The PDK used here is IHP SG13G2 with a modified .lib file: the timing, capacitance and power values were changed, while the .lef, .gds and wire RC files are unchanged. All results below are for the modified .lib, and differ from what the original PDK gives.

File: config.mk
export PLATFORM = ihp-sg13g2
export DESIGN_NAME = i2c_regf_burst
export DESIGN_NICKNAME = d
export VERILOG_FILES = /design/src/rtl/i2c_regf_burst.sv
export SDC_FILE = /design/constraint.sdc
export NUM_CORES = 1
export LEC_CHECK = 0
export BUFFER_PORTS_ARGS = -buffer_cell sg13g2_buf_2
export CAP_MARGIN = 40
export CORE_ASPECT_RATIO = 1.75
export CORE_MARGIN = 20
export CORE_UTILIZATION = 57
export CTS_CLUSTER_DIAMETER = 40
export CTS_CLUSTER_SIZE = 8
export DETAILED_ROUTE_END_ITERATION = 8
export LIB_FILES = /design/modified/sg13g2_stdcell_typ_1p20V_25C.lib
export PLACE_DENSITY = 0.82
export SYNTH_ARGS = -nofsm -noshare
export SYNTH_HDL_FRONTEND = slang
export SYNTH_SLANG_ARGS = --single-unit
File: constraint.sdc
create_clock -name clk -period 1.84 [get_ports clk]
set_input_delay 0.092 -clock clk [delete_from_list [all_inputs] [get_ports clk]]
set_output_delay 0.092 -clock clk [all_outputs]
set_load 0.01 [all_outputs]
File: src/rtl/i2c_regf_burst.sv
// I2C target with an oversampled bus front end and a register bank.
// A burst pointer auto-increments; all registers are exposed in parallel.
module i2c_regf_burst #(
  parameter logic [6:0] DEVICE_ADDR = 7'h2A,
  parameter int         REG_COUNT   = 16,
  parameter int         PTR_WIDTH   = 4,
  parameter bit         AUTO_INC    = 1'b1
) (
  input  logic                   clk,
  input  logic                   rst_n,
  input  logic                   scl_in,
  input  logic                   sda_in,
  output logic                   sda_oe,
  output logic [REG_COUNT*8-1:0] reg_flat,
  output logic                   wr_strobe,
  output logic [PTR_WIDTH-1:0]   wr_addr,
  output logic                   busy
);

  typedef enum logic [3:0] {
    IDLE, ADDR, ADDR_ACK, PTR, PTR_ACK,
    WDATA, WDATA_ACK, RDATA, RDATA_ACK, IGNORE
  } state_t;

  localparam logic [PTR_WIDTH:0] RC =
    (PTR_WIDTH+1)'(REG_COUNT);
  localparam logic [PTR_WIDTH-1:0] LAST =
    PTR_WIDTH'(REG_COUNT-1);

  state_t               state_q;
  logic [2:0]           scl_q, sda_q;
  logic [2:0]           cnt_q;
  logic [7:0]           sh_q;
  logic [PTR_WIDTH-1:0] ptr_q;
  logic                 ack_q, rw_q;
  logic                 sda_oe_q, busy_q;
  logic                 wr_strobe_q;
  logic [PTR_WIDTH-1:0] wr_addr_q;
  logic [7:0]           regs_q [REG_COUNT];

  logic                 scl_rise, scl_fall, scl_hi;
  logic                 start_c, stop_c;
  logic [7:0]           byte_d, rd_byte;
  logic [PTR_WIDTH-1:0] ptr_inc_d;
  logic                 in_range;

  // [1] is the synchronised level, [2] the delayed copy for edges
  always_ff @(posedge clk or negedge rst_n) begin
    if (!rst_n) begin
      scl_q <= 3'b111;
      sda_q <= 3'b111;
    end else begin
      scl_q <= {scl_q[1:0], scl_in};
      sda_q <= {sda_q[1:0], sda_in};
    end
  end

  assign scl_rise = scl_q[1] & ~scl_q[2];
  assign scl_fall = ~scl_q[1] & scl_q[2];
  assign scl_hi   = scl_q[1] & scl_q[2];
  assign start_c  = scl_hi & ~sda_q[1] & sda_q[2];
  assign stop_c   = scl_hi & sda_q[1] & ~sda_q[2];

  assign byte_d   = {sh_q[6:0], sda_q[1]};
  assign in_range = {1'b0, ptr_q} < RC;

  always_comb begin
    ptr_inc_d = ptr_q;
    if (AUTO_INC)
      ptr_inc_d = (ptr_q == LAST) ? '0 : ptr_q + 1'b1;
  end

  always_comb begin
    rd_byte = 8'hFF;
    for (int i = 0; i < REG_COUNT; i++)
      if (ptr_q == PTR_WIDTH'(i)) rd_byte = regs_q[i];
  end

  for (genvar g = 0; g < REG_COUNT; g++) begin : g_flat
    assign reg_flat[8*g +: 8] = regs_q[g];
  end

  always_ff @(posedge clk or negedge rst_n) begin
    if (!rst_n) begin
      state_q     <= IDLE;
      cnt_q       <= '0;
      sh_q        <= '0;
      ptr_q       <= '0;
      ack_q       <= 1'b0;
      rw_q        <= 1'b0;
      sda_oe_q    <= 1'b0;
      busy_q      <= 1'b0;
      wr_strobe_q <= 1'b0;
      wr_addr_q   <= '0;
      for (int i = 0; i < REG_COUNT; i++)
        regs_q[i] <= 8'h00;
    end else begin
      wr_strobe_q <= 1'b0;
      if (start_c) begin
        state_q  <= ADDR;
        cnt_q    <= '0;
        busy_q   <= 1'b1;
        sda_oe_q <= 1'b0;
        ack_q    <= 1'b0;
      end else if (stop_c) begin
        state_q  <= IDLE;
        busy_q   <= 1'b0;
        sda_oe_q <= 1'b0;
        ack_q    <= 1'b0;
      end else begin
        case (state_q)
          ADDR, PTR, WDATA: begin
            if (scl_rise) begin
              sh_q  <= byte_d;
              cnt_q <= cnt_q + 3'd1;
              if (cnt_q == 3'd7) begin
                unique case (1'b1)
                  state_q == ADDR: begin
                    rw_q <= byte_d[0];
                    if (byte_d[7:1] == DEVICE_ADDR &&
                        byte_d[7:1] != 7'h00)
                      state_q <= ADDR_ACK;
                    else
                      state_q <= IGNORE;
                  end
                  state_q == PTR: begin
                    ptr_q   <= byte_d[PTR_WIDTH-1:0];
                    state_q <= PTR_ACK;
                  end
                  default: begin
                    if (in_range) begin
                      for (int i = 0; i < REG_COUNT; i++)
                        if (ptr_q == PTR_WIDTH'(i))
                          regs_q[i] <= byte_d;
                      wr_strobe_q <= 1'b1;
                      wr_addr_q   <= ptr_q;
                    end
                    ptr_q   <= ptr_inc_d;
                    state_q <= WDATA_ACK;
                  end
                endcase
              end
            end
          end
          // First fall starts the ACK slot, second fall ends it
          ADDR_ACK, PTR_ACK, WDATA_ACK: begin
            if (scl_fall) begin
              if (!ack_q) begin
                ack_q    <= 1'b1;
                sda_oe_q <= 1'b1;
              end else begin
                ack_q    <= 1'b0;
                sda_oe_q <= 1'b0;
                cnt_q    <= '0;
                if (state_q == ADDR_ACK && rw_q) begin
                  state_q  <= RDATA;
                  sh_q     <= rd_byte;
                  sda_oe_q <= ~rd_byte[7];
                end else if (state_q == ADDR_ACK) begin
                  state_q <= PTR;
                end else begin
                  state_q <= WDATA;
                end
              end
            end
          end
          RDATA: begin
            if (scl_fall) begin
              if (cnt_q == 3'd7) begin
                cnt_q    <= '0;
                sda_oe_q <= 1'b0;
                state_q  <= RDATA_ACK;
              end else begin
                cnt_q    <= cnt_q + 3'd1;
                sh_q     <= {sh_q[6:0], 1'b1};
                sda_oe_q <= ~sh_q[6];
              end
            end
          end
          RDATA_ACK: begin
            if (scl_rise) begin
              if (sda_q[1]) begin
                state_q <= IGNORE;
              end else begin
                ptr_q <= ptr_inc_d;
                ack_q <= 1'b1;
              end
            end else if (scl_fall && ack_q) begin
              ack_q    <= 1'b0;
              state_q  <= RDATA;
              sh_q     <= rd_byte;
              sda_oe_q <= ~rd_byte[7];
            end
          end
          default: ;
        endcase
      end
    end
  end

  assign sda_oe    = sda_oe_q;
  assign busy      = busy_q;
  assign wr_strobe = wr_strobe_q;
  assign wr_addr   = wr_addr_q;

endmodule

File: ihp-sg13g2_excerpts/config.mk
# From ihp-sg13g2/config.mk (excerpt)
# A value set with ?= is a default, which the design's own settings replace.
export DONT_USE_CELLS += \
sg13g2_lgcp_1 \
sg13g2_sighold \
sg13g2_slgcp_1 \
sg13g2_dfrbp_2
export CORE_MARGIN ?= 17.5
export PLACE_DENSITY ?= 0.65
export MIN_ROUTING_LAYER    ?= Metal2
export MAX_ROUTING_LAYER    ?= Metal5
File: ihp-sg13g2_excerpts/tech.lef
# From ihp-sg13g2/lef/sg13g2_tech.lef (excerpt)
LAYER Metal2
  TYPE ROUTING ;
  DIRECTION VERTICAL ;
  PITCH 0.48 ;
  WIDTH 0.20 ;
END Metal2
LAYER Metal3
  TYPE ROUTING ;
  DIRECTION HORIZONTAL ;
  PITCH 0.42 ;
  WIDTH 0.20 ;
END Metal3
LAYER Metal4
  TYPE ROUTING ;
  DIRECTION VERTICAL ;
  PITCH 0.48 ;
  WIDTH 0.20 ;
END Metal4
LAYER Metal5
  TYPE ROUTING ;
  DIRECTION HORIZONTAL ;
  PITCH 0.42 ;
  WIDTH 0.20 ;
END Metal5
# From ihp-sg13g2/lef/sg13g2_stdcell.lef (excerpt)
SITE CoreSite
  CLASS CORE ;
  SIZE 0.48 BY 3.78 ;
END CoreSite
File: ihp-sg13g2_excerpts/setRC.tcl
# From ihp-sg13g2/setRC.tcl (excerpt)
# Resistance in kohm and capacitance in pF, per um of wire. Final timing uses extracted values instead.
set_layer_rc -layer Metal2 -resistance 2.53519E-03 -capacitance 1.69121E-04
set_layer_rc -layer Metal3 -resistance 1.54329E-03 -capacitance 1.82832E-04
set_layer_rc -layer Metal4 -resistance 6.31424E-04 -capacitance 1.66454E-04
set_layer_rc -layer Metal5 -resistance 6.84051E-04 -capacitance 8.57431E-05
set_wire_rc -signal -resistance 2.07259E-03 -capacitance 1.73072E-04
set_wire_rc -clock -resistance 2.48603E-03 -capacitance 1.44812E-04
File: ihp-sg13g2_excerpts/modified/cells.lib
/* modified .lib (not the original values) */
/* An excerpt, not the whole library; the values are the modified ones that the flow read. It holds,
   for a selection of cell families, the type with the most total area after synthesis of run 1. It
   also covers part of the worst setup path after layout of run 1. Some of that path's arcs have
   their delay table, with only the index points near the path's slews and loads. Where several
   tables fit an arc's edges, the slowest sets its delay; tables that set no delay on this path are
   left out. Further tables are examples, with their first few index points only. Other cells,
   attributes and tables are omitted. */
/* /design/modified/sg13g2_stdcell_typ_1p20V_25C.lib (modified) */
library (sg13g2_stdcell_typ_1p20V_25C) {
  delay_model : table_lookup;
  capacitive_load_unit (1,pf);
  leakage_power_unit : "1pW";
  time_unit : "1ns";
  voltage_unit : "1V";
  nom_voltage : 1.2;
  power_lut_template (POWER_7x7ds1) {
    variable_1 : input_transition_time;
    variable_2 : total_output_net_capacitance;
  }
  lu_table_template (TIMING_DELAY_7x7ds1) {
    variable_1 : input_net_transition;
    variable_2 : total_output_net_capacitance;
  }
  power_lut_template (passive_POWER_7x1ds1) {
    variable_1 : input_transition_time;
  }
  cell (sg13g2_a21oi_1) {
    area : 9.072;
    cell_leakage_power : 67.5414;
    pin (Y) {
      direction : "output";
      function : "!((A1*A2)+B1)";
      max_capacitance : 0.3;
      timing () {
        related_pin : "A1";
        timing_sense : negative_unate;
        timing_type : combinational;
        cell_rise (TIMING_DELAY_7x7ds1) {
          index_1 ("0.0186, 0.0966");
          index_2 ("0.001, 0.0234");
          values ( \
            "0.0497248, 0.189425", \
            "0.0770067, 0.223832" \
          );
        }
      }
    }
    pin (A1) {
      direction : "input";
      capacitance : 0.00346601;
    }
    pin (A2) {
      direction : "input";
      capacitance : 0.00350691;
    }
    pin (B1) {
      direction : "input";
      capacitance : 0.00331003;
    }
  }
  cell (sg13g2_and2_1) {
    area : 9.072;
    cell_leakage_power : 79.8138;
    pin (X) {
      direction : "output";
      function : "(A*B)";
      max_capacitance : 0.3;
      timing () {
        related_pin : "A";
        timing_sense : positive_unate;
        timing_type : combinational;
        cell_rise (TIMING_DELAY_7x7ds1) {
          index_1 ("0.174, 0.3294");
          index_2 ("0.0234, 0.039");
          values ( \
            "0.256763, 0.315965", \
            "0.301005, 0.359876" \
          );
        }
      }
    }
    pin (A) {
      direction : "input";
      capacitance : 0.00277139;
    }
    pin (B) {
      direction : "input";
      capacitance : 0.00276437;
    }
  }
  cell (sg13g2_buf_1) {
    area : 7.2576;
    pin (X) {
      direction : "output";
      function : "A";
      max_capacitance : 0.3;
      timing () {
        related_pin : "A";
        timing_sense : positive_unate;
        timing_type : combinational;
        cell_fall (TIMING_DELAY_7x7ds1) {
          index_1 ("0.174, 0.3294");
          index_2 ("0.0234, 0.039");
          values ( \
            "0.178176, 0.216389", \
            "0.212102, 0.250212" \
          );
        }
      }
    }
    pin (A) {
      direction : "input";
      capacitance : 0.00208232;
    }
  }
  cell (sg13g2_buf_2) {
    area : 9.072;
    cell_leakage_power : 136.159;
    pin (X) {
      direction : "output";
      function : "A";
      max_capacitance : 0.6;
    }
    pin (A) {
      direction : "input";
      capacitance : 0.00240972;
    }
  }
  cell (sg13g2_dfrbpq_1) {
    area : 48.9888;
    cell_leakage_power : 449.254;
    pin (Q) {
      direction : "output";
      function : "IQ";
      max_capacitance : 0.3;
      timing () {
        related_pin : "CLK";
        timing_sense : non_unate;
        timing_type : rising_edge;
        cell_fall (TIMING_DELAY_7x7ds1) {
          index_1 ("0.0186, 0.0966, 0.174");
          index_2 ("0.001, 0.0234");
          values ( \
            "0.112628, 0.152656", \
            "0.140083, 0.180203", \
            "0.158539, 0.198638" \
          );
        }
      }
    }
    pin (CLK) {
      direction : "input";
      capacitance : 0.00249271;
      internal_power () {
        rise_power (passive_POWER_7x1ds1) {
          index_1 ("0.0186, 0.0966, 0.174");
          values ( \
            "0.00905838, 0.00874161, 0.00876326" \
          );
        }
      }
    }
    pin (D) {
      direction : "input";
      capacitance : 0.00127766;
    }
    pin (RESET_B) {
      direction : "input";
      capacitance : 0.00457799;
    }
    ff (IQ,IQN) {
      clear : "RESET_B'";
      clocked_on : "CLK";
      next_state : "D";
    }
  }
  cell (sg13g2_inv_1) {
    area : 5.4432;
    cell_leakage_power : 40.9521;
    pin (Y) {
      direction : "output";
      function : "!(A)";
      max_capacitance : 0.3;
      timing () {
        related_pin : "A";
        timing_sense : negative_unate;
        timing_type : combinational;
        cell_rise (TIMING_DELAY_7x7ds1) {
          index_1 ("0.0186, 0.0966");
          index_2 ("0.001, 0.0234");
          values ( \
            "0.0228268, 0.0942356", \
            "0.0442151, 0.141391" \
          );
        }
      }
    }
    pin (A) {
      direction : "input";
      capacitance : 0.00326889;
    }
  }
  cell (sg13g2_mux2_1) {
    area : 18.144;
    cell_leakage_power : 251.266;
    pin (X) {
      direction : "output";
      function : "(!S*A0)+(S*A1)";
      max_capacitance : 0.3;
      timing () {
        related_pin : "A0";
        timing_sense : positive_unate;
        timing_type : combinational;
        cell_rise (TIMING_DELAY_7x7ds1) {
          index_1 ("0.0186, 0.0966, 0.174");
          index_2 ("0.001, 0.0234, 0.039");
          values ( \
            "0.074652, 0.141382, 0.183326", \
            "0.108209, 0.175254, 0.217289", \
            "0.131045, 0.198933, 0.241104" \
          );
        }
      }
      internal_power () {
        related_pin : "S";
        rise_power (POWER_7x7ds1) {
          index_1 ("0.0186, 0.0966");
          index_2 ("0.001, 0.0234");
          values ( \
            "0.00853216, 0.00888993", \
            "0.0084463, 0.00878593" \
          );
        }
      }
    }
    pin (A0) {
      direction : "input";
      capacitance : 0.00308641;
    }
    pin (A1) {
      direction : "input";
      capacitance : 0.00320192;
    }
    pin (S) {
      direction : "input";
      capacitance : 0.00560584;
    }
  }
  cell (sg13g2_nand2_1) {
    area : 7.2576;
    cell_leakage_power : 43.8726;
    pin (Y) {
      direction : "output";
      function : "!(A*B)";
      max_capacitance : 0.3;
    }
    pin (A) {
      direction : "input";
      capacitance : 0.00305909;
    }
    pin (B) {
      direction : "input";
      capacitance : 0.00315681;
    }
  }
  cell (sg13g2_nand2b_1) {
    area : 9.072;
    pin (Y) {
      direction : "output";
      function : "!(!A_N*B)";
      max_capacitance : 0.3;
      timing () {
        related_pin : "A_N";
        timing_sense : positive_unate;
        timing_type : combinational;
        cell_fall (TIMING_DELAY_7x7ds1) {
          index_1 ("0.0186, 0.0966, 0.174, 0.3294");
          index_2 ("0.001, 0.0234, 0.039");
          values ( \
            "0.0532528, 0.134883, 0.18935", \
            "0.0806294, 0.162764, 0.217362", \
            "0.097614, 0.180001, 0.234601", \
            "0.121253, 0.20457, 0.259379" \
          );
        }
      }
    }
    pin (A_N) {
      direction : "input";
      capacitance : 0.00237671;
    }
    pin (B) {
      direction : "input";
      capacitance : 0.00320689;
    }
  }
  cell (sg13g2_nor2_1) {
    area : 7.2576;
    cell_leakage_power : 54.7295;
    pin (Y) {
      direction : "output";
      function : "!(A+B)";
      max_capacitance : 0.3;
    }
    pin (A) {
      direction : "input";
      capacitance : 0.00297987;
    }
    pin (B) {
      direction : "input";
      capacitance : 0.00286068;
    }
  }
  cell (sg13g2_nor4_2) {
    area : 21.7728;
    pin (Y) {
      direction : "output";
      function : "!(A+B+C+D)";
      max_capacitance : 0.6;
      timing () {
        related_pin : "D";
        timing_sense : negative_unate;
        timing_type : combinational;
        cell_rise (TIMING_DELAY_7x7ds1) {
          index_1 ("0.0186, 0.0966");
          index_2 ("0.001, 0.0468");
          values ( \
            "0.0460768, 0.251536", \
            "0.0640375, 0.270493" \
          );
        }
      }
    }
    pin (A) {
      direction : "input";
      capacitance : 0.0056437;
    }
    pin (B) {
      direction : "input";
      capacitance : 0.00560282;
    }
    pin (C) {
      direction : "input";
      capacitance : 0.00555862;
    }
    pin (D) {
      direction : "input";
      capacitance : 0.00542329;
    }
  }
  cell (sg13g2_o21ai_1) {
    area : 9.072;
    cell_leakage_power : 84.8488;
    pin (Y) {
      direction : "output";
      function : "!((A1+A2)*B1)";
      max_capacitance : 0.3;
      timing () {
        related_pin : "B1";
        timing_sense : negative_unate;
        timing_type : combinational;
        when : "(!A1 * A2)";
        cell_fall (TIMING_DELAY_7x7ds1) {
          index_1 ("0.0186, 0.0966, 0.174");
          index_2 ("0.001, 0.0234");
          values ( \
            "0.0265633, 0.109116", \
            "0.0446473, 0.143467", \
            "0.0542502, 0.172832" \
          );
        }
      }
      internal_power () {
        related_pin : "B1";
        rise_power (POWER_7x7ds1) {
          index_1 ("0.0186, 0.0966");
          index_2 ("0.001, 0.0234, 0.039");
          values ( \
            "0.00131187, 0.00170969, 0.00170378", \
            "0.00119306, 0.00152686, 0.00155704" \
          );
        }
      }
    }
    pin (A1) {
      direction : "input";
      capacitance : 0.00316926;
    }
    pin (A2) {
      direction : "input";
      capacitance : 0.00314016;
    }
    pin (B1) {
      direction : "input";
      capacitance : 0.00301705;
    }
  }
  cell (sg13g2_or2_1) {
    area : 9.072;
    cell_leakage_power : 83.8734;
    pin (X) {
      direction : "output";
      function : "(A+B)";
      max_capacitance : 0.3;
      timing () {
        related_pin : "A";
        timing_sense : positive_unate;
        timing_type : combinational;
        cell_rise (TIMING_DELAY_7x7ds1) {
          index_1 ("0.0186, 0.0966, 0.174");
          index_2 ("0.001, 0.0234, 0.039");
          values ( \
            "0.0738404, 0.160267, 0.217164", \
            "0.122525, 0.209637, 0.266603", \
            "0.153921, 0.242172, 0.299085" \
          );
        }
      }
    }
    pin (A) {
      direction : "input";
      capacitance : 0.00308594;
    }
    pin (B) {
      direction : "input";
      capacitance : 0.0028714;
    }
  }
  cell (sg13g2_xnor2_1) {
    area : 14.5152;
    cell_leakage_power : 112.965;
    pin (Y) {
      direction : "output";
      function : "!(A^B)";
      max_capacitance : 0.3;
      timing () {
        related_pin : "A";
        timing_sense : non_unate;
        timing_type : combinational;
        cell_rise (TIMING_DELAY_7x7ds1) {
          index_1 ("0.0186, 0.0966");
          index_2 ("0.001, 0.0234");
          values ( \
            "0.0516763, 0.177094", \
            "0.0778409, 0.207654" \
          );
        }
      }
    }
    pin (A) {
      direction : "input";
      capacitance : 0.00612775;
    }
    pin (B) {
      direction : "input";
      capacitance : 0.00554626;
    }
  }
}
# results with the modified .lib
=== Cells and area after synthesis of run 1, for the excerpt's cell types ===
{| class="wikitable"
|+ Cells by type
! library cell !! count !! total area (um^2)
|-
| dfrbpq_1 || 161 || 7,887.2
|-
| mux2_1 || 84 || 1,524.1
|-
| o21ai_1 || 142 || 1,288.2
|-
| nand2_1 || 100 || 725.8
|-
| buf_2 || 40 || 362.9
|-
| nor2_1 || 49 || 355.6
|-
| nand2b_1 || 39 || 353.8
|-
| a21oi_1 || 35 || 317.5
|-
| buf_1 || 28 || 203.2
|-
| inv_1 || 21 || 114.3
|-
| and2_1 || 8 || 72.6
|-
| or2_1 || 4 || 36.3
|-
| nor4_2 || 1 || 21.8
|-
| xnor2_1 || 1 || 14.5
|-
| other types (24) || 140 || 1,699.3
|-
| total || 853 || 14,977.1
|}

=== Worst setup path after layout of run 1, arc by arc ===
With extracted wires. A load is pins plus wire; the timer also models wire resistance, so a delay can differ from the table's value at that load.

* Kind: flip-flop to flip-flop
* Clock arrival at the launching flip-flop: 0.3913 ns

{| class="wikitable"
|+ Arc by arc
! library cell !! arc !! edges !! wire delay to the input (ns) !! input transition (ns) !! fanout !! load capacitance (pF) !! arc delay (ns) !! arrival at the output (ns)
|-
| dfrbpq_1 || CLK to Q || rise to fall || 0.0000 || 0.0275 || 5 || 0.0178 || 0.1457 || 0.5370
|-
| nand2b_1 || A_N to Y || fall to fall || 0.0001 || 0.0456 || 7 || 0.0272 || 0.1579 || 0.6950
|-
| nand2b_1 || A_N to Y || fall to fall || 0.0002 || 0.1398 || 2 || 0.0104 || 0.1245 || 0.8198
|-
| nor4_2 || D to Y || fall to rise || 0.0001 || 0.0653 || 6 || 0.0264 || 0.1708 || 0.9906
|-
| and2_1 || A to X || rise to rise || 0.0004 || 0.2027 || 4 || 0.0252 || 0.2716 || 1.2626
|-
| nand2_1 || A to Y || rise to fall || 0.0002 || 0.1508 || 5 || 0.0561 || 0.2791 || 1.5420
|-
| buf_1 || A to X || fall to fall || 0.0006 || 0.2839 || 6 || 0.0307 || 0.2197 || 1.7623
|-
| nand2_1 || B to Y || fall to rise || 0.0007 || 0.1126 || 1 || 0.0112 || 0.0798 || 1.8428
|-
| o21ai_1 || B1 to Y || rise to fall || 0.0002 || 0.0613 || 1 || 0.0054 || 0.0543 || 1.8973
|}

* Arrival time: 1.8974 ns
* Data required time: 2.1416 ns
* Setup slack: 0.2442 ns

# results with the modified .lib
==> summary.txt, run 1 <==
Clocking
  – Clk sinks: 161
  – Clock Pin Slew Worst Setup and Hold Paths: 0.03 ns
  – Max clock buf depth: 3
  – Post-cts repair resize count: 0
  – Clock H-tree levels: 5
  – Worst skew pair latency: 0.40 ns
  – CTS tree: done
  – Root Driver: buf_8
  – TritonCTS buffer count: 49

Pwr
  – Combinational Power Share: 0.190
  – Sequential cell fraction of total power: 0.453
  – Clock share of power: 0.357
  – P_sw: 2.58 mW
  – Internal Power: 7.01 mW
  – Power Density: 538 nW/um2
  – Sw frac: 0.269
  – Leak: 536 nW
  – Maximum vdd ir drop: 9.98 mV

Placed design
  – IO buf count: 138
  – Post-DP HPWL: 28.0 mm
  – GP Congestion: 0.523
  – Area after DPL: 16300 um2
  – Placed cells: 1024

Drt
  – DR vias: 7673
  – WL final: 37.5 mm
  – Iter 0 DRT Violations: 745
  – Per-cell routed wire length: 34.8 um
  – DRC viols: 0
  – Avg Vias per Cell: 7.13
  – Antenna viol nets, final: 0
  – Drt first pass iters: 4

Min path
  – Worst hold path class: input pin to async pin

Logic synthesis
  – Post-synth top area cell: dfrbpq_1
  – Mapped cell area: 15000 um2
  – FF+latch count, synth: 161
  – Distinct cells, synth: 38
  – Synth Instances: 853
  – Syn_area_per_cell: 17.6 um2
  – Main synth FF type: dfrbpq_1
  – Syn. warnings: 1
  – Yosys top cell area share: 0.527
  – Fraction of the yosys area taken by sequential cells: 0.527
  – Top post-synthesis cells by area: dfrbpq_1 (53%), mux2_1 (10%), o21ai_1 (8.6%), nand2_1 (4.8%), buf_2 (2.4%)
  – Synth Net Count: 857

Layout
  – Share of layout cells above drive strength 1: 0.199
  – Synthesis-to-layout area growth: 19.1%
  – Final std cells w/o fill: 1076
  – # diodes: 0
  – Final non-filler cell area: 17800 um2
  – Post-layout util: 0.691
  – Nets: 1081

STA
  – Final Max Tran Viols: 0
  – RSZ-0062 raised after global routing: no
  – Min Clock Period, post-route: 1.60 ns
  – Worst slew margin: 0.831
  – Setup TNS: 0 ns
  – Worst Skew: 0.00695 ns
  – Hold Fails Final Rpt: 0
  – Min Hold Slack: 0.0721 ns
  – Worst slew pin tran: 0.423 ns
  – Final Cycle Share: 0.867
  – Max-fanout violation count: 1
  – FMAX: 627 MHz
  – Setup violations, final: 0

Floorplanning
  – Die width: 163 um
  – Die area: 41400 um2
  – Boundary pin count: 139
  – Die height: 254 um
  – Tapcells: 0
  – Initial Utilization: 0.580
  – Rows: 56
  – Core ar.: 25800 um2

Global routing
  – Total Routing Usage GR: 0.121
  – Initial antenna violation count: 0
  – Vias in the first global route: 7197
  – Pin count of the biggest net entering global routing: 17
  – Grt ovf: 0
  – First-pass GRT wire length: 55.6 mm

Critical path
  – Worst Setup Start Kind: flip-flop
  – Worst path required time: 2.14 ns
  – Critical path arrival: 1.90 ns
  – R2R Setup Slk: 0.24 ns
  – CP Class: flip-flop to flip-flop
  – CP Capture Type: flip-flop
  – CP Max Fanout: 7

Status
  – Status: finished, violations left
  – Failing checks: max-fanout violations

Flow run
  – Max cap viols: 0
metrics by stage:
stage	power [mW]	worst slack, ns
floorplan	5.56	0.479
global placement	6.07	0.292
detailed placement	6.10	0.298
CTS	9.54	0.270
global route	9.91	0.0919
finish	9.59	0.244
layout make-up:
type	instances	area, um2
clock buffers	50	1510
fillers	1173	7970
flip-flops and latches	161	7890
multi-input cells	593	6210
repair buffers	250	2110
inverters	22	122
layout by cell type (no fill, tap or decap), types with 2 or more instances in the layout:
master         count
nor4_1             9
o21ai_1          142
dfrbpq_1         161
or2_1              4
a22oi_1           20
nor2b_1            9
mux2_1            84
dlygate4sd3_1      2
inv_1             21
nor2_1            49
buf_16            16
a221oi_1          13
buf_1             99
mux4_1             3
nand2_1          100
nand2_2            8
buf_8             33
buf_2            149
a21o_1             9
a21oi_1           35
nand2b_1          39
nor3_1            27
nand3b_1           2
nand3_1           17
and2_1             8
and3_1             4
synthesized netlist by cell type, drive strengths merged, types with 17 or more instances:
cell type,n
nor2,50
nor3,28
o21ai,142
nand2,108
nand3,17
inv,22
dfrbpq,161
nand2b,39
buf,77
a22oi,20
a21oi,36
mux2,84
sequential cells by signal, indices dropped and copies added, names as in the netlist, 3 cells and up:
name / flops
sda_q: 3
sh_q: 7
scl_q: 3
reg_flat: 128
ptr_q: 4
cnt_q: 3
wr_addr: 4
state_q: 4
worst max-delay path, stage by stage, from the launching register on:
cell and delay, ns:
dfrbpq_1 0.15, nand2b_1 0.16, nand2b_1 0.12, nor4_2 0.17, and2_1 0.27, nand2_1 0.28
buf_1 0.22, nand2_1 0.08, o21ai_1 0.05
power by group through the flow:
stage / combinational (mW) / clock [mW] / sequential, mW
2_1_floorplan: 1.33 / 0 / 4.23
5_1_grt: 1.95 / 3.59 / 4.37
3_5_place_dp: 1.73 / 0 / 4.37
4_1_cts: 1.77 / 3.43 / 4.34
6_report: 1.82 / 3.42 / 4.34
3_3_place_gp: 1.71 / 0 / 4.37
timing repair:
action,CTS,global route
hold buffers,2,0
setup buffers,0,0
endpoints found under the hold margin,2,0
cell families after synthesis:
group	synth area share
simple gates	0.160
xor+xnor	0.00194
flops	0.527
buf+inv	0.0591
compound gates	0.143
mux	0.109
layer usage:
| metal | track usage | wire (um) | vias up |
|---|---|---|---|
| Metal3 | 0.164 | 14800 | 522 |
| Metal2 | 0.323 | 18500 | 3602 |
| Metal1 | - | - | 3547 |
| Metal4 | 0.0188 | 4240 | 2 |
| Metal5 | 0 | 3 | - |
path summary, 6_finish.rpt:
path                           from           end  depth (start not counted)
setup / recovery           scl_q[1]  reg_flat[52]                          8
hold / removal                rst_n      ptr_q[3]                          2
setup reg to reg           scl_q[1]  reg_flat[52]                          8
hold reg to reg            sda_q[0]      sda_q[1]                          0
max in group asynchronous     rst_n  reg_flat[13]                          4
min in group clk           sda_q[0]      sda_q[1]                          0
No activity file was read; power rests on OpenSTA's default activity.
==> inputs of run 2 (changes only) <==
--- a/config.mk
+++ b/config.mk
@@ -7,14 +7,16 @@
 export LEC_CHECK = 0
 export BUFFER_PORTS_ARGS = -buffer_cell sg13g2_buf_2
 export CAP_MARGIN = 40
+export CELL_PAD_IN_SITES_DETAIL_PLACEMENT = 1
+export CELL_PAD_IN_SITES_GLOBAL_PLACEMENT = 2
 export CORE_ASPECT_RATIO = 1.75
 export CORE_MARGIN = 20
-export CORE_UTILIZATION = 57
+export CORE_UTILIZATION = 39
 export CTS_CLUSTER_DIAMETER = 40
 export CTS_CLUSTER_SIZE = 8
 export DETAILED_ROUTE_END_ITERATION = 8
 export LIB_FILES = /design/modified/sg13g2_stdcell_typ_1p20V_25C.lib
-export PLACE_DENSITY = 0.82
+export PLACE_DENSITY_LB_ADDON = 0.1
 export SYNTH_ARGS = -nofsm -noshare
 export SYNTH_HDL_FRONTEND = slang
 export SYNTH_SLANG_ARGS = --single-unit
# results with the modified .lib
==> summary.txt, run 2 (synthesized netlist as in run 1, its figures left out) <==
Clocking
  – Post-cts repair resize count: 0 (unchanged)
  – TritonCTS buffer count: 49 (unchanged)
  – Worst skew pair latency: 0.40 ns (about the same)
  – Max clock buf depth: 3 (unchanged)
  – Root Driver: buf_8
  – # hold bufs at CTS: 2 (unchanged)
  – Clock Pin Slew Worst Setup and Hold Paths: 0.03 ns (about the same)
  – CTS tree: done
  – Clk sinks: 161 (unchanged)
  – Clock H-tree levels: 5 (unchanged)
  – Post-CTS Setup Bufs: 0 (unchanged)

Layout
  – Commonest non-fill, non-tap cell in the layout: dfrbpq_1
  – # diodes: 0 (unchanged)
  – Multi-input logic area: 6210 um2 (unchanged)
  – Synthesis-to-layout area growth: 19.6%
  – Number of flip-flops under the largest register name: 128 (unchanged)
  – Most frequent cells in the layout: dfrbpq_1 (161), buf_2 (147), o21ai_1 (142), buf_1 (102), nand2_1 (100)
  – Share of layout cells above drive strength 1: 0.200 (+0.000930)
  – Nets: 1086 (+0.46%)
  – Sequential cell area: 7890 um2 (unchanged)
  – Layout fillers: 2488 (+110%)
  – Final non-filler cell area: 17900 um2 (+0.45%)

STA
  – Setup TNS: 0 ns (unchanged)
  – Hold Fails Final Rpt: 0 (unchanged)
  – Setup violations, final: 0 (unchanged)
  – Worst slew pin tran: 0.493 ns (+0.0698 ns)
  – Min Clock Period, post-route: 1.71 ns (+0.115 ns)
  – Worst Skew: 0.00807 ns (+0.00112 ns)
  – Max-fanout violation count: 1 (unchanged)
  – Min Hold Slack: 0.0907 ns (+0.0186 ns)
  – FMAX: 584 MHz (-6.7%)
  – RSZ-0062 raised after global routing: no
  – Final Cycle Share: 0.930 (+0.0627)
  – Final Max Tran Viols: 0 (unchanged)
  – Worst slew margin: 0.803 (-0.0278)

Drt
  – Per-cell routed wire length: 41.1 um (+18%)
  – WL final: 44.4 mm (+18%)
  – Antenna viol nets, final: 0 (unchanged)
  – DR vias: 7480 (-2.5%)
  – Iter 0 DRT Violations: 422 (-43%)
  – Drt first pass iters: 5 (+1)
  – DRC viols: 0 (unchanged)
  – Avg Vias per Cell: 6.92 (-3.0%)

Global routing
  – Grt ovf: 0 (unchanged)
  – First-pass GRT wire length: 63.7 mm (+15%)
  – Initial antenna violation count: 0 (unchanged)
  – Vias in the first global route: 7544 (+4.8%)
  – Total Routing Usage GR: 0.104 (-0.0170)
  – Pin count of the biggest net entering global routing: 17 (unchanged)

Critical path
  – CP endpoint: reg_flat[24]
  – Reg2reg end: reg_flat[24]
  – R2R Path Start: ptr_q[1]
  – CP Max Fanout: 7 (unchanged)
  – CP Class: flip-flop to flip-flop
  – CP Capture Type: flip-flop
  – Worst Setup Start Kind: flip-flop
  – Worst path required time: 2.14 ns (about the same)
  – FF-to-FF path depth: 6 (-2)
  – R2R Setup Slk: 0.13 ns (-0.12 ns)
  – Worst Setup SP: ptr_q[1]
  – Critical path arrival: 2.01 ns (+0.11 ns)

Pwr
  – Leak: 1080 nW (+100%)
  – Power Density: 540 nW/um2 (+0.55%)
  – Maximum vdd ir drop: 22.2 mV (+120%)

Placed design
  – IO buf count: 138 (unchanged)
  – Post-DP HPWL: 35.0 mm (+25%)
  – GP Congestion: 0.549 (+5.0%)
  – Area after DPL: 16400 um2 (+0.49%)

Min path
  – Worst hold path class: input pin to async pin

Floorplanning
  – Die area: 56300 um2 (+36%)
  – Initial Utilization: 0.400 (-0.180)
  – Die width: 188 um (+16%)
  – Rows: 67 (+20%)
  – Die height: 299 um (+18%)
  – Boundary pin count: 139 (unchanged)
  – Core ar.: 37400 um2 (+45%)
  – Tapcells: 0 (unchanged)

Flow run
  – Max cap viols: 0 (unchanged)

Status
  – Status: finished, violations left
  – Failing checks: max-fanout violations
## run 2: final cells by class
class / count / share of cell area
Inverter: 22 / 0.00679
Timing Repair Buffer: 255 / 0.122
Multi-Input combinational cell: 593 / 0.346
Sequential cell: 161 / 0.440
Clock buffer: 50 / 0.0845
## run 2: report_power, final
part | switching [mW] | total, mW | internal [mW]
registers | 0.217 | 4.34 | 4.12
clock network | 1.15 | 3.48 | 2.33
logic | 1.31 | 1.86 | 0.554
total | 2.68 | 9.68 | 7.00
## run 2: worst max-delay path, stage by stage (launching register included)
cell	delay, ns
dfrbpq_1	0.20
inv_1	0.17
buf_1	0.21
nor2_1	0.22
nand3_1	0.47
buf_4	0.22
o21ai_1	0.10
## run 2: through the flow
stage / cells / utilization / power [mW] / setup WS (ns)
final: 1081 / 0.478 / 9.68 / 0.129
after CTS: 1081 / 0.478 / 9.68 / 0.171
after global placement: 1029 / 0.437 / 6.17 / 0.217
after floorplan: 853 / - / 5.56 / 0.479
after global routing: 1081 / 0.478 / 10.1 / 0.0336
after detailed placement: 1029 / 0.437 / 6.20 / 0.175
## run 2: layer usage
layer,track usage,part of all wire,wire length [um]
Metal4,0.0111,0.056,2500
Metal3,0.137,0.38,17000
Metal2,0.289,0.56,24900
Metal5,0,0,0
## run 2: how the worst min path moves through the flow
stage | end | slack [ns] | startpoint
finish | sda_q[1] | 0.09 | rst_n
global route | sda_q[1] | 0.09 | rst_n
CTS | sda_q[1] | 0.1 | rst_n
detailed placement | sda_q[1] | 0.14 | sda_q[0]
global placement | sda_q[1] | 0.13 | sda_q[0]
floorplan | scl_q[1] | 0.13 | scl_q[0]
==> inputs of run 3 (changes only) <==
==> constraint.sdc (replaced) <==
create_clock -name clk -period 1.9 [get_ports clk]
set_input_delay 0.095 -clock clk [delete_from_list [all_inputs] [get_ports clk]]
set_output_delay 0.095 -clock clk [all_outputs]
set_load 0.01 [all_outputs]
# results with the modified .lib
==> summary.txt, run 3 (synthesized netlist as in run 1, its figures left out) <==
Status
  – Status: finished, violations left
  – Failing checks: max-fanout violations

Global routing
  – First-pass GRT wire length: 64.8 mm (+1.6%)
  – Total Routing Usage GR: 0.106 (+0.00147)
  – Initial antenna violation count: 0 (unchanged)
  – Grt ovf: 0 (unchanged)
  – Pin count of the biggest net entering global routing: 17 (unchanged)
  – Vias in the first global route: 7615 (+0.94%)

Layout
  – Share of layout cells above drive strength 1: 0.203 (+0.00296)
  – Final non-filler cell area: 17900 um2 (about the same)
  – # diodes: 0 (unchanged)
  – Synthesis-to-layout area growth: 19.6% (about the same)
  – Number of flip-flops under the largest register name: 128 (unchanged)
  – Commonest non-fill, non-tap cell in the layout: dfrbpq_1
  – Sequential cell area: 7890 um2 (unchanged)
  – Most frequent cells in the layout: dfrbpq_1 (161), buf_2 (152), o21ai_1 (142), nand2_1 (100), buf_1 (97)
  – Post-layout util: 0.479 (about the same)
  – Multi-input logic area: 6210 um2 (unchanged)
  – Layout fillers: 2509 (+0.84%)
  – Final std cells w/o fill: 1080 (-0.093%)
  – Nets: 1085 (-0.092%)

Placed design
  – Post-Place Setup Slack: 0.319 ns (+0.144 ns)
  – IO buf count: 138 (unchanged)
  – Area after DPL: 16400 um2 (about the same)
  – Post-DP HPWL: 35.5 mm (+1.4%)
  – Placed cells: 1027 (-0.19%)
  – GP Congestion: 0.549 (-0.11%)

Clocking
  – Post-cts repair resize count: 0 (unchanged)
  – Max clock buf depth: 3 (unchanged)
  – Clock H-tree levels: 5 (unchanged)
  – Post-CTS Setup Bufs: 0 (unchanged)
  – Root Driver: buf_8
  – Clk sinks: 161 (unchanged)
  – TritonCTS buffer count: 49 (unchanged)
  – CTS tree: done
  – Worst skew pair latency: 0.40 ns (about the same)
  – Clock Pin Slew Worst Setup and Hold Paths: 0.03 ns (about the same)

STA
  – Setup TNS: 0 ns (unchanged)
  – Min Clock Period, post-route: 1.60 ns (-0.112 ns)
  – Final Max Tran Viols: 0 (unchanged)
  – Min Hold Slack: 0.140 ns (+0.0492 ns)
  – Final Cycle Share: 0.842 (-0.0882)
  – Max-fanout violation count: 1 (unchanged)
  – Hold Fails Final Rpt: 0 (unchanged)
  – Setup violations, final: 0 (unchanged)
  – FMAX: 625 MHz (+7.0%)
  – Worst Skew: 0.0102 ns (+0.00208 ns)
  – Worst slew pin tran: 0.428 ns (-0.0651 ns)
  – Final setup margin: 0.301 ns (+0.172 ns)
  – Worst slew margin: 0.829 (+0.0260)
  – RSZ-0062 raised after global routing: no

Drt
  – Detail Route Metal4 WL: 2.35 mm (-6.0%)
  – DRT Metal2 WL: 25.1 mm (+0.91%)
  – Iter 0 DRT Violations: 501 (+19%)
  – Routed wl Metal3: 17.4 mm (+2.4%)
  – Per-cell routed wire length: 41.6 um (+1.3%)
  – DR vias: 7591 (+1.5%)
  – DRC viols: 0 (unchanged)
  – Drt first pass iters: 5 (unchanged)
  – Antenna viol nets, final: 0 (unchanged)
  – WL final: 44.9 mm (+1.2%)
  – Avg Vias per Cell: 7.03 (+1.6%)

Pwr
  – Power Density: 523 nW/um2 (-3.3%)
  – Sw frac: 0.275 (-0.00153)
  – Clock share of power: 0.359 (about the same)
  – Leak: 1080 nW (about the same)
  – P_sw: 2.58 mW (-3.8%)
  – Internal Power: 6.79 mW (-3.1%)
  – Overall power: 9.37 mW (-3.3%)
  – Sequential cell fraction of total power: 0.449 (about the same)
  – Maximum vdd ir drop: 15.7 mV (-29%)
  – Combinational Power Share: 0.192 (about the same)

Critical path
  – CP Class: flip-flop to flip-flop
  – Critical path arrival: 1.91 ns (-0.10 ns)
  – Sum of buffers and inverters on the critical path: 1 (-2)
  – Slowest CP cell: a221oi_1
  – CP Max Fanout: 8 (+1)
  – R2R Path Start: state_q[2]
  – CP Capture Type: flip-flop
  – Worst Setup Start Kind: flip-flop
  – Crit path max-delay family: simple AND/OR/NAND/NOR gates
  – Largest stage delay on the critical path: 0.38 ns (-0.09 ns)
  – Worst path required time: 2.21 ns (+0.07 ns)
  – Worst Setup SP: state_q[2]
  – CP Cell Sequence: buf_1 -> or2_1 -> nor3_2 -> a21oi_2 -> a221oi_1 -> mux2_1

Floorplanning
  – Die width: 188 um (unchanged)
  – Die area: 56300 um2 (unchanged)
  – Die height: 299 um (unchanged)
  – Boundary pin count: 139 (unchanged)
  – Rows: 67 (unchanged)
  – Tapcells: 0 (unchanged)
  – Core ar.: 37400 um2 (unchanged)
  – Initial Utilization: 0.400 (unchanged)

Min path
  – Hold wc startpoint: sda_q[0]
  – Worst hold path class: flip-flop to flip-flop

Flow run
  – Max cap viols: 0 (unchanged)
run 3: cell types whose count changed in the layout (fill, tap and decap cells not counted), sizes merged:
cell / delta
buf: -2
dlygate4sd3: +1
run 3: power by group through the flow:
stage	logic (mW)	clock network, mW	registers, mW
2_1_floorplan	1.29	0	4.09
3_3_place_gp	1.73	0	4.23
3_5_place_dp	1.77	0	4.24
4_1_cts	1.78	3.36	4.21
5_1_grt	1.97	3.53	4.23
6_report	1.80	3.36	4.21
run 3: final timing paths:
kind | endpoint | cells after the start | slack [ns]
worst max register to register | state_q[3] | 6 | 0.30
max in group asynchronous | reg_flat[75] | 5 | 0.86
worst min-delay path | sda_q[1] | 0 | 0.14
worst max-delay path | state_q[3] | 6 | 0.30
worst min register to register | sda_q[1] | 0 | 0.14
min in group asynchronous | reg_flat[24] | 2 | 0.35
run 3: per-layer routing:
| layer | GRT usage | up-vias | part of all wire |
|---|---|---|---|
| Metal4 | 0.00725 | 9 | 0.052 |
| Metal5 | 0 | - | 0.0012 |
| Metal3 | 0.142 | 265 | 0.39 |
| Metal1 | - | 3560 | - |
| Metal2 | 0.294 | 3757 | 0.56 |
run 3: area by class of cell:
| class | count | area share |
|---|---|---|
| Inverter | 22 | 0.00678 |
| Sequential cell | 161 | 0.440 |
| Timing Repair Buffer | 254 | 0.122 |
| Multi-Input combinational cell | 593 | 0.346 |
| Clock buffer | 50 | 0.0844 |
run 3: what timing repair did:
action	CTS	global route
endpoints found under the setup margin	0	0
endpoints found under the hold margin	4	0
hold buffers	3	0
